File: src/rtl/strassen_pkg.sv
// strassen_pkg: shared types, product schedule and coefficient tables for strassen_seq_mm.
package strassen_pkg;

    typedef enum logic [1:0] {IDLE, ISSUE, DRAIN, DONE} state_e;
    typedef enum logic {MODE_FULL, MODE_VEC} mode_e;

    localparam int NPROD_FULL = 7;
    localparam int NPROD_VEC  = 4;

    localparam logic [2:0] FULL_FIRST = 3'd0;
    localparam logic [2:0] FULL_LAST  = 3'(NPROD_FULL - 1);
    localparam logic [2:0] VEC_FIRST  = 3'd1;
    localparam logic [2:0] VEC_LAST   = 3'(int'(VEC_FIRST) + NPROD_VEC - 1);

    localparam int E00 = 0;
    localparam int E01 = 1;
    localparam int E10 = 2;
    localparam int E11 = 3;

    localparam logic signed [1:0] CP = 2'sd1;
    localparam logic signed [1:0] CN = -2'sd1;
    localparam logic signed [1:0] CZ = 2'sd0;

    // Rows are M1..M7, columns are the C00, C01, C10, C11 targets
    localparam logic signed [1:0] COEF_FULL [7][4] = '{
        '{CP, CZ, CZ, CP},
        '{CZ, CZ, CP, CN},
        '{CZ, CP, CZ, CP},
        '{CP, CZ, CP, CZ},
        '{CN, CP, CZ, CZ},
        '{CZ, CZ, CZ, CP},
        '{CP, CZ, CZ, CZ}
    };

    localparam logic signed [1:0] COEF_VEC [7][4] = '{
        '{CZ, CZ, CZ, CZ},
        '{CZ, CZ, CP, CZ},
        '{CP, CZ, CZ, CZ},
        '{CZ, CZ, CP, CZ},
        '{CP, CZ, CZ, CZ},
        '{CZ, CZ, CZ, CZ},
        '{CZ, CZ, CZ, CZ}
    };

endpackage

File: src/rtl/strassen_seq_mm_mul.sv
// smm_mul_pipe: signed (DW+1)x(DW+1) multiplier with LAT register stages; valid and tag ride along.
module smm_mul_pipe #(
    parameter int DW  = 32,
    parameter int LAT = 2
) (
    input  logic                  clk,
    input  logic                  rst,
    input  logic                  in_valid,
    input  logic [2:0]            in_tag,
    input  logic signed [DW:0]    a,
    input  logic signed [DW:0]    b,
    output logic                  out_valid,
    output logic [2:0]            out_tag,
    output logic signed [2*DW+1:0] p,
    output logic                  busy
);

    logic [LAT-1:0]         v_q, v_d;
    logic [2:0]             tag_q [LAT];
    logic [2:0]             tag_d [LAT];
    logic signed [2*DW+1:0] p_q [LAT];
    logic signed [2*DW+1:0] p_d [LAT];

    always_comb begin
        v_d[0]   = in_valid;
        tag_d[0] = in_tag;
        p_d[0]   = a * b;
        for (int i = 1; i < LAT; i++) begin
            v_d[i]   = v_q[i-1];
            tag_d[i] = tag_q[i-1];
            p_d[i]   = p_q[i-1];
        end
    end

    always_ff @(posedge clk or posedge rst) begin
        if (rst) v_q <= '0;
        else     v_q <= v_d;
    end

    always_ff @(posedge clk) begin
        tag_q <= tag_d;
        p_q   <= p_d;
    end

    assign out_valid = v_q[LAT-1];
    assign out_tag   = tag_q[LAT-1];
    assign p         = p_q[LAT-1];
    assign busy      = |v_q;

endmodule

File: src/rtl/strassen_seq_mm.sv
// strassen_seq_mm: sequential 2x2 Strassen multiplier sharing one pipelined multiplier.
// Define STRASSEN_SAT_EN to clamp C elements and report sat; otherwise C wraps.
module strassen_seq_mm
    import strassen_pkg::*;
#(
    parameter int DATAWIDTH = 32,
    parameter int MULT_LAT  = 2
) (
    input  logic                   clk,
    input  logic                   rst,
    input  logic                   in_valid,
    output logic                   in_ready,
    input  logic                   mode,
    input  logic [4*DATAWIDTH-1:0] A,
    input  logic [4*DATAWIDTH-1:0] B,
    output logic                   out_valid,
    input  logic                   out_ready,
    output logic [4*DATAWIDTH-1:0] C,
    output logic                   sat,
    output logic                   busy
);

    localparam int DW = DATAWIDTH;
    localparam int PW = 2*DW + 2;
    localparam int AW = 2*DW + 4;

`ifdef STRASSEN_SAT_EN
    localparam logic signed [AW-1:0] SMAX = {{(AW-DW+1){1'b0}}, {(DW-1){1'b1}}};
    localparam logic signed [AW-1:0] SMIN = ~SMAX;
`endif

    state_e                state_q, state_d;
    mode_e                 mode_q, mode_d;
    logic [4*DW-1:0]       a_q, a_d, b_q, b_d, c_q, c_d;
    logic [2:0]            idx_q, idx_d;
    logic signed [AW-1:0]  acc_q [4];
    logic signed [AW-1:0]  acc_d [4];
    logic                  sat_q, sat_d;
    logic signed [DW:0]    ae [4];
    logic signed [DW:0]    be [4];
    logic signed [DW:0]    t_op, s_op;
    logic                  issue, mul_valid, mul_busy;
    logic [2:0]            mul_tag;
    logic signed [PW-1:0]  mul_p;
    logic signed [AW-1:0]  p_ext;
    logic signed [1:0]     coef;

    // Operand formation; vector mode replicates B column 0 into column 1
    always_comb begin
        for (int j = 0; j < 4; j++) begin
            ae[j] = {a_q[j*DW+DW-1], a_q[j*DW +: DW]};
            be[j] = {b_q[j*DW+DW-1], b_q[j*DW +: DW]};
        end
        if (mode_q == MODE_VEC) begin
            be[E01] = be[E00];
            be[E11] = be[E10];
        end
        case (idx_q)
            3'd0:    begin t_op = ae[E00] + ae[E11]; s_op = be[E00] + be[E11]; end
            3'd1:    begin t_op = ae[E10] + ae[E11]; s_op = be[E00];           end
            3'd2:    begin t_op = ae[E00];           s_op = be[E01] - be[E11]; end
            3'd3:    begin t_op = ae[E11];           s_op = be[E10] - be[E00]; end
            3'd4:    begin t_op = ae[E00] + ae[E01]; s_op = be[E11];           end
            3'd5:    begin t_op = ae[E10] - ae[E00]; s_op = be[E00] + be[E01]; end
            default: begin t_op = ae[E01] - ae[E11]; s_op = be[E10] + be[E11]; end
        endcase
    end

    smm_mul_pipe #(.DW(DW), .LAT(MULT_LAT)) u_mul (
        .clk       (clk),
        .rst       (rst),
        .in_valid  (issue),
        .in_tag    (idx_q),
        .a         (t_op),
        .b         (s_op),
        .out_valid (mul_valid),
        .out_tag   (mul_tag),
        .p         (mul_p),
        .busy      (mul_busy)
    );

    assign p_ext = {{(AW-PW){mul_p[PW-1]}}, mul_p};

    always_comb begin
        state_d = state_q;
        mode_d  = mode_q;
        a_d     = a_q;
        b_d     = b_q;
        c_d     = c_q;
        idx_d   = idx_q;
        acc_d   = acc_q;
        sat_d   = sat_q;
        issue   = 1'b0;
        coef    = CZ;
        for (int j = 0; j < 4; j++) begin
            coef = (mode_q == MODE_VEC) ? COEF_VEC[mul_tag][j] : COEF_FULL[mul_tag][j];
            if (mul_valid)
                acc_d[j] = (coef == CP) ? acc_q[j] + p_ext :
                           (coef == CN) ? acc_q[j] - p_ext : acc_q[j];
        end
        case (state_q)
            IDLE: if (in_valid && in_ready) begin
                state_d = ISSUE;
                mode_d  = mode_e'(mode);
                a_d     = A;
                b_d     = B;
                idx_d   = mode ? VEC_FIRST : FULL_FIRST;
                for (int j = 0; j < 4; j++) acc_d[j] = '0;
            end
            ISSUE: begin
                issue = 1'b1;
                idx_d = idx_q + 3'd1;
                if (idx_q == ((mode_q == MODE_VEC) ? VEC_LAST : FULL_LAST)) state_d = DRAIN;
            end
            DRAIN: if (!mul_busy) begin
                state_d = DONE;
                sat_d   = 1'b0;
                for (int j = 0; j < 4; j++) begin
`ifdef STRASSEN_SAT_EN
                    c_d[j*DW +: DW] = (acc_q[j] > SMAX) ? SMAX[DW-1:0] :
                                      (acc_q[j] < SMIN) ? SMIN[DW-1:0] : acc_q[j][DW-1:0];
                    sat_d = sat_d | (acc_q[j] > SMAX) | (acc_q[j] < SMIN);
`else
                    c_d[j*DW +: DW] = acc_q[j][DW-1:0];
`endif
                end
            end
            default: if (out_ready) state_d = IDLE;
        endcase
    end

    always_ff @(posedge clk or posedge rst) begin
        if (rst) begin
            state_q <= IDLE;
            mode_q  <= MODE_FULL;
            a_q     <= '0;
            b_q     <= '0;
            c_q     <= '0;
            idx_q   <= '0;
            sat_q   <= 1'b0;
            for (int j = 0; j < 4; j++) acc_q[j] <= '0;
        end else begin
            state_q <= state_d;
            mode_q  <= mode_d;
            a_q     <= a_d;
            b_q     <= b_d;
            c_q     <= c_d;
            idx_q   <= idx_d;
            sat_q   <= sat_d;
            acc_q   <= acc_d;
        end
    end

    assign in_ready  = (state_q == IDLE) && !rst;
    assign out_valid = (state_q == DONE);
    assign busy      = (state_q != IDLE);
    assign C         = c_q;
    assign sat       = sat_q;

endmodule

File: config.mk
export PLATFORM = asap7
export DESIGN_NAME = strassen_seq_mm
export DESIGN_NICKNAME = d
export VERILOG_FILES = /design/src/rtl/strassen_pkg.sv /design/src/rtl/strassen_seq_mm_mul.sv /design/src/rtl/strassen_seq_mm.sv
export SDC_FILE = /design/constraint.sdc
export NUM_CORES = 2
export LEC_CHECK = 0
export BUFFER_PORTS_ARGS = -buffer_cell BUFx2_ASAP7_75t_R
export CELL_PAD_IN_SITES_DETAIL_PLACEMENT = 0
export CELL_PAD_IN_SITES_GLOBAL_PLACEMENT = 1
export CORE_MARGIN = 1.5
export CORE_UTILIZATION = 35
export CORNER = TC
export CTS_CLUSTER_DIAMETER = 25
export CTS_CLUSTER_SIZE = 14
export DETAILED_ROUTE_END_ITERATION = 12
export PLACE_DENSITY_LB_ADDON = 0.1
export SYNTH_ARGS = -nofsm -noshare
export SYNTH_HDL_FRONTEND = slang
export SYNTH_SLANG_ARGS = --single-unit
File: constraint.sdc
# times in ps, capacitances in fF
create_clock -name clk -period 1869 [get_ports clk]
set_clock_uncertainty 15 [all_clocks]
set_input_delay 93.45 -clock clk [delete_from_list [all_inputs] [get_ports clk]]
set_output_delay 93.45 -clock clk [all_outputs]
set_load 10 [all_outputs]
# Yosys cells after proc, flatten, opt, wreduce, memory -nomap -nowiden
# Memory sizes are Yosys's and may differ from the RTL's.
# Index checks and enable logic that the tools add are counted.
# word_totals
wordCells	109
reg_bits	802
mem_bits_ro	128
memories	2
# mem_list
memory	depth	width	rd	rd_clocked_by_memory_dff	write_ports	line_no	rtl
(name not given)	8	8	1	0	0	strassen_seq_mm.sv:96	coef = (mode_q == MODE_VEC) ? COEF_VEC[mul_tag][j] : COEF_FULL[mul_tag][j];
(name not given)	8	8	1	0	0	strassen_seq_mm.sv:96	
# classes
mux	36
order_cmp	1
n_addsub	19
n_mul	1
eq_ne	20
n_reduce_logical	13
bitwise_logic	2
# ops
cell	n
two-way mux 68 bit	12
two-way mux 272 bit	2
case mux 33 bit (6 select lines)	2
adder 68 x 66 -> 68 bit	4
subtractor 68 x 66 -> 68 bit	4
adder 32 x 32 -> 33 bit	3
adder 32 x 33 -> 33 bit	3
subtractor 32 x 32 -> 33 bit	3
multiplier 33 x 33 -> 66 bit	1
two-way mux 33 bit	2
subtractor 33 bit	1
two-way mux 8 bit	4
two-way mux 2 bit	9
equality test 2 bit, second input constant	6
equality test 2 x 1 -> 1 bit, second input constant	5
equality test 3 x 2 -> 1 bit, second input constant	2
equality test 3 bit, second input constant	2
!= test 2 bit, second input constant	3
case mux 2 bit (3 select lines)	1
case mux 3 bit (2 select lines)	1
AND reduction 2 bit	3
>= comparator 4 bit, second input constant	1
NOT 3 -> 4 bit	1
AND reduction 4 bit	1
other kinds (13)	16

# Logic depth before layout (Yosys ltp)
# logic_depth
ltp_word	11
mapped_depth	64
mapped_depth_nobuf	58

# Hierarchy
# A second synthesis with hierarchy kept.
# unflattened
hier_cells	12020
hier_area_um2	1391.967
# modules_own_cells
module	cells_per_inst	n_inst	area_per_inst_um2
strassen_seq_mm	6286	1	790.251
smm_mul_pipe	5734	1	601.717

# Worst setup path after synthesis
# Ideal clock, no wire load.
# synth_path
kind	register -> register
startpoint	register idx_q[2]
endpoint	register u_mul.p_q (netlist bit u_mul.p_d[31])
t_required_ps	1833.3
t_arrival_ps	2011.2
stages_incl_launch_ff	61
slack_ps	-177.9
path_cell_list	DFFASRHQNx1 BUFx3 INVx2 OR3x1 BUFx2 BUFx2 BUFx2 BUFx2 BUFx2 BUFx2 BUFx2 AO21x1 AND2x2 FAx1 INVx1 FAx1 OAI21x1 AO221x1 [25 not listed] XNOR2x2 XNOR2x2 XNOR2x2 XNOR2x2 XNOR2x2 XNOR2x2 XNOR2x2 XNOR2x2 XNOR2x2 XNOR2x2 XNOR2x2 XNOR2x2 XNOR2x2 XNOR2x2 XNOR2x2 XNOR2x2 XNOR2x2 XNOR2x1
# synth_rtl
item	line_no	rtl
from (decl)	strassen_seq_mm.sv:35	logic [2:0] idx_q, idx_d;
from (signal assigned)	strassen_seq_mm.sv:148	idx_q <= idx_d;
to (signal assigned)	strassen_seq_mm_mul.sv:42	p_q <= p_d;
to (decl)	strassen_seq_mm_mul.sv:21	logic signed [2*DW+1:0] p_q [LAT];

==> tab_implementation.tex <==
\begin{tabular}{lr}
\hline
Metric & Value \\
\hline
\multicolumn{2}{l}{\textbf{Clocking}} \\
\quad Sinks on Clock Net & 590 \\
\quad Max clock buf depth & 3 \\
\quad Clk Tree Root Cell & BUFx16f\_ASAP7\_75t\_R \\
\quad CTS clk-pin slew, worst paths & 15 ps \\
\quad Clock tree from TritonCTS & done \\
\quad Level count of the clock H-tree & 2 \\
\quad Source-to-sink clock delay at the later pin of the worst-skew pair & 112 ps \\
\quad TritonCTS buffer count & 48 \\
\multicolumn{2}{l}{\textbf{Synthesis}} \\
\quad Post-synth top area cell & DFFASRHQNx1\_ASAP7\_75t\_R \\
\quad Area share of the largest cell type after synthesis & 0.207 \\
\quad Area of the mapped netlist & 953 µm² \\
\quad Flip-flop cell with the highest count after synthesis & DFFASRHQNx1\_ASAP7\_75t\_R \\
\quad Distinct cells, synth & 49 \\
\quad Seq/Total Area, Yosys & 0.228 \\
\quad Ys Warns & 1 \\
\quad Post-synthesis async set-or-reset flop share & 0.881 \\
\quad \#FFs+latches synth & 590 \\
\quad Synthesized instance count & 7,645 \\
\quad Leading post-synthesis cells by cell area & DFFASRHQNx1\_ASAP7\_75t\_R (21\%), XNOR2x2\_ASAP7\_75t\_R (9.6\%), FAx1\_ASAP7\_75t\_R (8.9\%), OA21x2\_ASAP7\_75t\_R (6.6\%), NAND2x1\_ASAP7\_75t\_R (6.0\%) \\
\quad Average size of a mapped cell & 0.125 µm² \\
\multicolumn{2}{l}{\textbf{Run status}} \\
\quad Failing checks & negative setup slack \\
\quad Result of the run & finished, violations left \\
\multicolumn{2}{l}{\textbf{Route}} \\
\quad Number of vias after detailed routing & 72,900 \\
\quad M2 WL & 12.0 mm \\
\quad Wire per inst & 2.97 µm \\
\quad Pre-Repair DR Iteration Count & 5 \\
\quad Detail Route Antenna Nets & 0 \\
\quad M4 wirelength from detailed routing & 1.80 mm \\
\quad Starting DRC count in detailed routing & 1,605 \\
\quad Detailed-routed wire length on M3 & 14.2 mm \\
\quad Final Routed Wirelength & 28.5 mm \\
\quad DRC violations left & 0 \\
\quad Vias per inst & 7.58 \\
\multicolumn{2}{l}{\textbf{Cells and area}} \\
\quad Finished layout cell area & 1080 µm² \\
\quad Area overhead of the layout relative to synthesis & 13.6\% \\
\quad Layout cell share with drive strength beyond 1 & 0.479 \\
\quad Number of fill cells in the layout & 14,000 \\
\quad Net count of the finished layout & 9,668 \\
\quad Number of antenna repair diodes & 0 \\
\multicolumn{2}{l}{\textbf{Placed design}} \\
\quad IO buf count & 391 \\
\quad Post-placement cell area & 1030 µm² \\
\quad Gp weighted congestion & 0.595 \\
\quad Post-detail-place hpwl & 22.2 mm \\
\multicolumn{2}{l}{\textbf{Floorplanning}} \\
\quad Starting utilization of the core area & 0.353 \\
\quad Die X-Extent & 55.2 µm \\
\quad Number of placement rows & 192 \\
\quad Core footprint & 2700 µm² \\
\quad Die outline area & 3050 µm² \\
\quad Overall die height & 55.2 µm \\
\quad I/O pin count & 393 \\
\multicolumn{2}{l}{\textbf{Critical path}} \\
\quad Type of the worst setup path & reg2reg \\
\quad Reg-to-reg setup timing slack & -69 ps \\
\quad Master of the slowest instance on the critical path & DFFASRHQNx1\_ASAP7\_75t\_R \\
\quad Setup crit start kind & register \\
\quad Most repeated library cell on the critical path & XNOR2x2\_ASAP7\_75t\_R \\
\quad Arrival time at the worst endpoint & 2002 ps \\
\quad Data required time of the worst path & 1932 ps \\
\quad Crit path capture type & register \\
\quad Slowest stage delay, CP & 72 ps \\
\quad Maximum fanout along the worst path & 5 \\
\multicolumn{2}{l}{\textbf{Timing}} \\
\quad Actual transition at the worst max-transition pin & 275 ps \\
\quad Hold violation count in the final report & 0 \\
\quad Minimum clock period & 1938 ps \\
\quad Final Max Slew Viols & 0 \\
\quad Rel. slew slack & 0.139 \\
\quad Setup repair after global routing missed its margin & true \\
\quad Worst setup slack after layout & -69.3 ps \\
\quad Maximum clock frequency & 0.516 GHz \\
\quad Final setup vio count & 1 \\
\quad Part of the cycle the worst path needs & 1.04 \\
\multicolumn{2}{l}{\textbf{Global routing}} \\
\quad Largest net degree at the start of global routing & 148 \\
\quad Gr ovfl total & 0 \\
\quad Vias in the first global route & 65,600 \\
\quad Wire length of the first global-routing pass & 41.2 mm \\
\quad Global-route usage over all layers & 0.110 \\
\multicolumn{2}{l}{\textbf{Flow run}} \\
\quad Max-cap viol count & 0 \\
\multicolumn{2}{l}{\textbf{Min path}} \\
\quad Min-Delay Path Class & in2async \\
\hline
\end{tabular}
-- cell usage in the layout, fill, tap and decap left out, drive strengths merged, types with 199 or more instances in the layout --
cell type | synthesis | routed
INV | 1017 | 1018
XNOR2 | 571 | 571
OR2 | 306 | 306
NAND2 | 658 | 658
TIEHI | 1 | 520
AO21 | 352 | 352
FA | 416 | 416
NOR2 | 241 | 241
MAJ | 304 | 304
AND2 | 653 | 653
XOR2 | 219 | 219
DFFASRHQN | 520 | 520
OA21 | 612 | 612
BUF | 503 | 1365
AND3 | 199 | 199
-- Yosys cell counts (3+ instances only) --
library cell             count
INVx1_ASAP7_75t_R         1015
NAND2x1_ASAP7_75t_R        658
AND2x2_ASAP7_75t_R         652
OA21x2_ASAP7_75t_R         612
XNOR2x2_ASAP7_75t_R        570
DFFASRHQNx1_ASAP7_75t_R    520
BUFx2_ASAP7_75t_R          495
FAx1_ASAP7_75t_R           416
AO21x1_ASAP7_75t_R         352
OR2x2_ASAP7_75t_R          306
MAJx2_ASAP7_75t_R          304
NOR2x1_ASAP7_75t_R         241
XOR2x2_ASAP7_75t_R         219
AND3x1_ASAP7_75t_R         199
OR3x1_ASAP7_75t_R          129
OA211x2_ASAP7_75t_R        124
AOI21x1_ASAP7_75t_R        119
OAI21x1_ASAP7_75t_R        100
AO221x1_ASAP7_75t_R         93
DFFHQNx1_ASAP7_75t_R        70
AO22x1_ASAP7_75t_R          57
OA222x2_ASAP7_75t_R         45
OA22x2_ASAP7_75t_R          44
OR4x1_ASAP7_75t_R           36
AND4x1_ASAP7_75t_R          35
AO32x1_ASAP7_75t_R          35
OAI22x1_ASAP7_75t_R         32
AO222x2_ASAP7_75t_R         23
AOI211x1_ASAP7_75t_R        20
AND5x1_ASAP7_75t_R          15
OA31x2_ASAP7_75t_R          15
AOI22x1_ASAP7_75t_R         13
AO31x2_ASAP7_75t_R          12
OR5x1_ASAP7_75t_R           12
AOI221x1_ASAP7_75t_R        10
NAND3x1_ASAP7_75t_R          9
AO211x2_ASAP7_75t_R          7
NOR3x1_ASAP7_75t_R           7
OA221x2_ASAP7_75t_R          6
BUFx3_ASAP7_75t_R            5
BUFx6f_ASAP7_75t_R           3
OA33x2_ASAP7_75t_R           3
-- registers in the layout, summed over array words and instances, names as in the netlist --
register,cells
C,128
a_q,128
acc_q,128
b_q,128
u_mul.p,32
u_mul.p_d,32
idx_q,3
u_mul.out_tag,3
u_mul.tag_d,3
state_q,2
u_mul.v_q,2
mode_q,1
-- worst max-delay path: cells and delay by family (launching register included) --
kind | cells | cell delay (ps)
fa+ha+maj | 16 | 586
flops | 1 | 72
xor+xnor | 18 | 571
buf+inv | 9 | 179
compound gates | 13 | 378
simple gates | 4 | 112
-- cell families (layout without fill, tap and decap cells) --
kind of cell / Yosys count / count (layout) / share of synthesized area
xor+xnor: 790 / 790 / 0.133
other cells: 2 / 521 / 0.0000918
flops: 590 / 590 / 0.228
simple gates: 2300 / 2300 / 0.214
fa+ha+maj: 720 / 720 / 0.131
buf+inv: 1520 / 2386 / 0.0855
compound gates: 1723 / 1723 / 0.208
-- final timing paths --
| path | start | cells past startpoint | to |
|---|---|---|---|
| max in group asynchronous | rst | 6 | C[9] |
| worst max register to register | idx_q[2] | 60 | u_mul.p_d[31] |
| worst min-delay path | rst | 3 | a_q[27] |
| min in group clk | u_mul.p_d[4] | 1 | u_mul.p[4] |
| worst max-delay path | idx_q[2] | 60 | u_mul.p_d[31] |
| worst min register to register | u_mul.p_d[4] | 1 | u_mul.p[4] |
-- final cells by class --
class                   instances  area [µm²]  share of cell area
tie cells                     521        22.8              0.0211
multi-input cells            5533         654               0.604
flip-flops and latches        590         218               0.201
inverters                    1017        44.6              0.0412
clock buffers                  85        23.1              0.0213
clock inverters                 4        1.43             0.00132
repair buffers               1280         102              0.0941
well taps                     578        16.9              0.0156
-- what timing repair did --
item / CTS / global route
endpoints found under the hold margin: 236 / 0
pin swaps: 4 / 7
gates resized for setup: 2 / 0
setup buffers: 1 / 2
setup endpoints to repair: 1 / 2
hold buffers: 421 / 0
-- metrics by stage --
step	cells	hold WS, ps	TNS [ps]	setup slack (ps)	utilization
CTS	9605	0.0366	-70.1	-70.1	0.400
floorplan	8164	27.4	-42.4	-42.4	-
detailed placement	9094	27.7	-68.0	-68.0	0.380
global placement	9094	27.8	-69.8	-69.8	0.380
finish	9608	14.2	-69.3	-69.3	0.400
global route	9608	7.08	-117	-117	0.400
-- layer usage --
metal,global-route usage,vias up
M7,0,-
M3,0.229,3206
M4,0.0182,329
M6,0,2
M1,-,26200
M2,0.271,43100
M5,0.0121,4
Power is left out: the tool's default activity adds up to more than one toggle a clock period on the data nets, which glitch-free logic cannot reach.
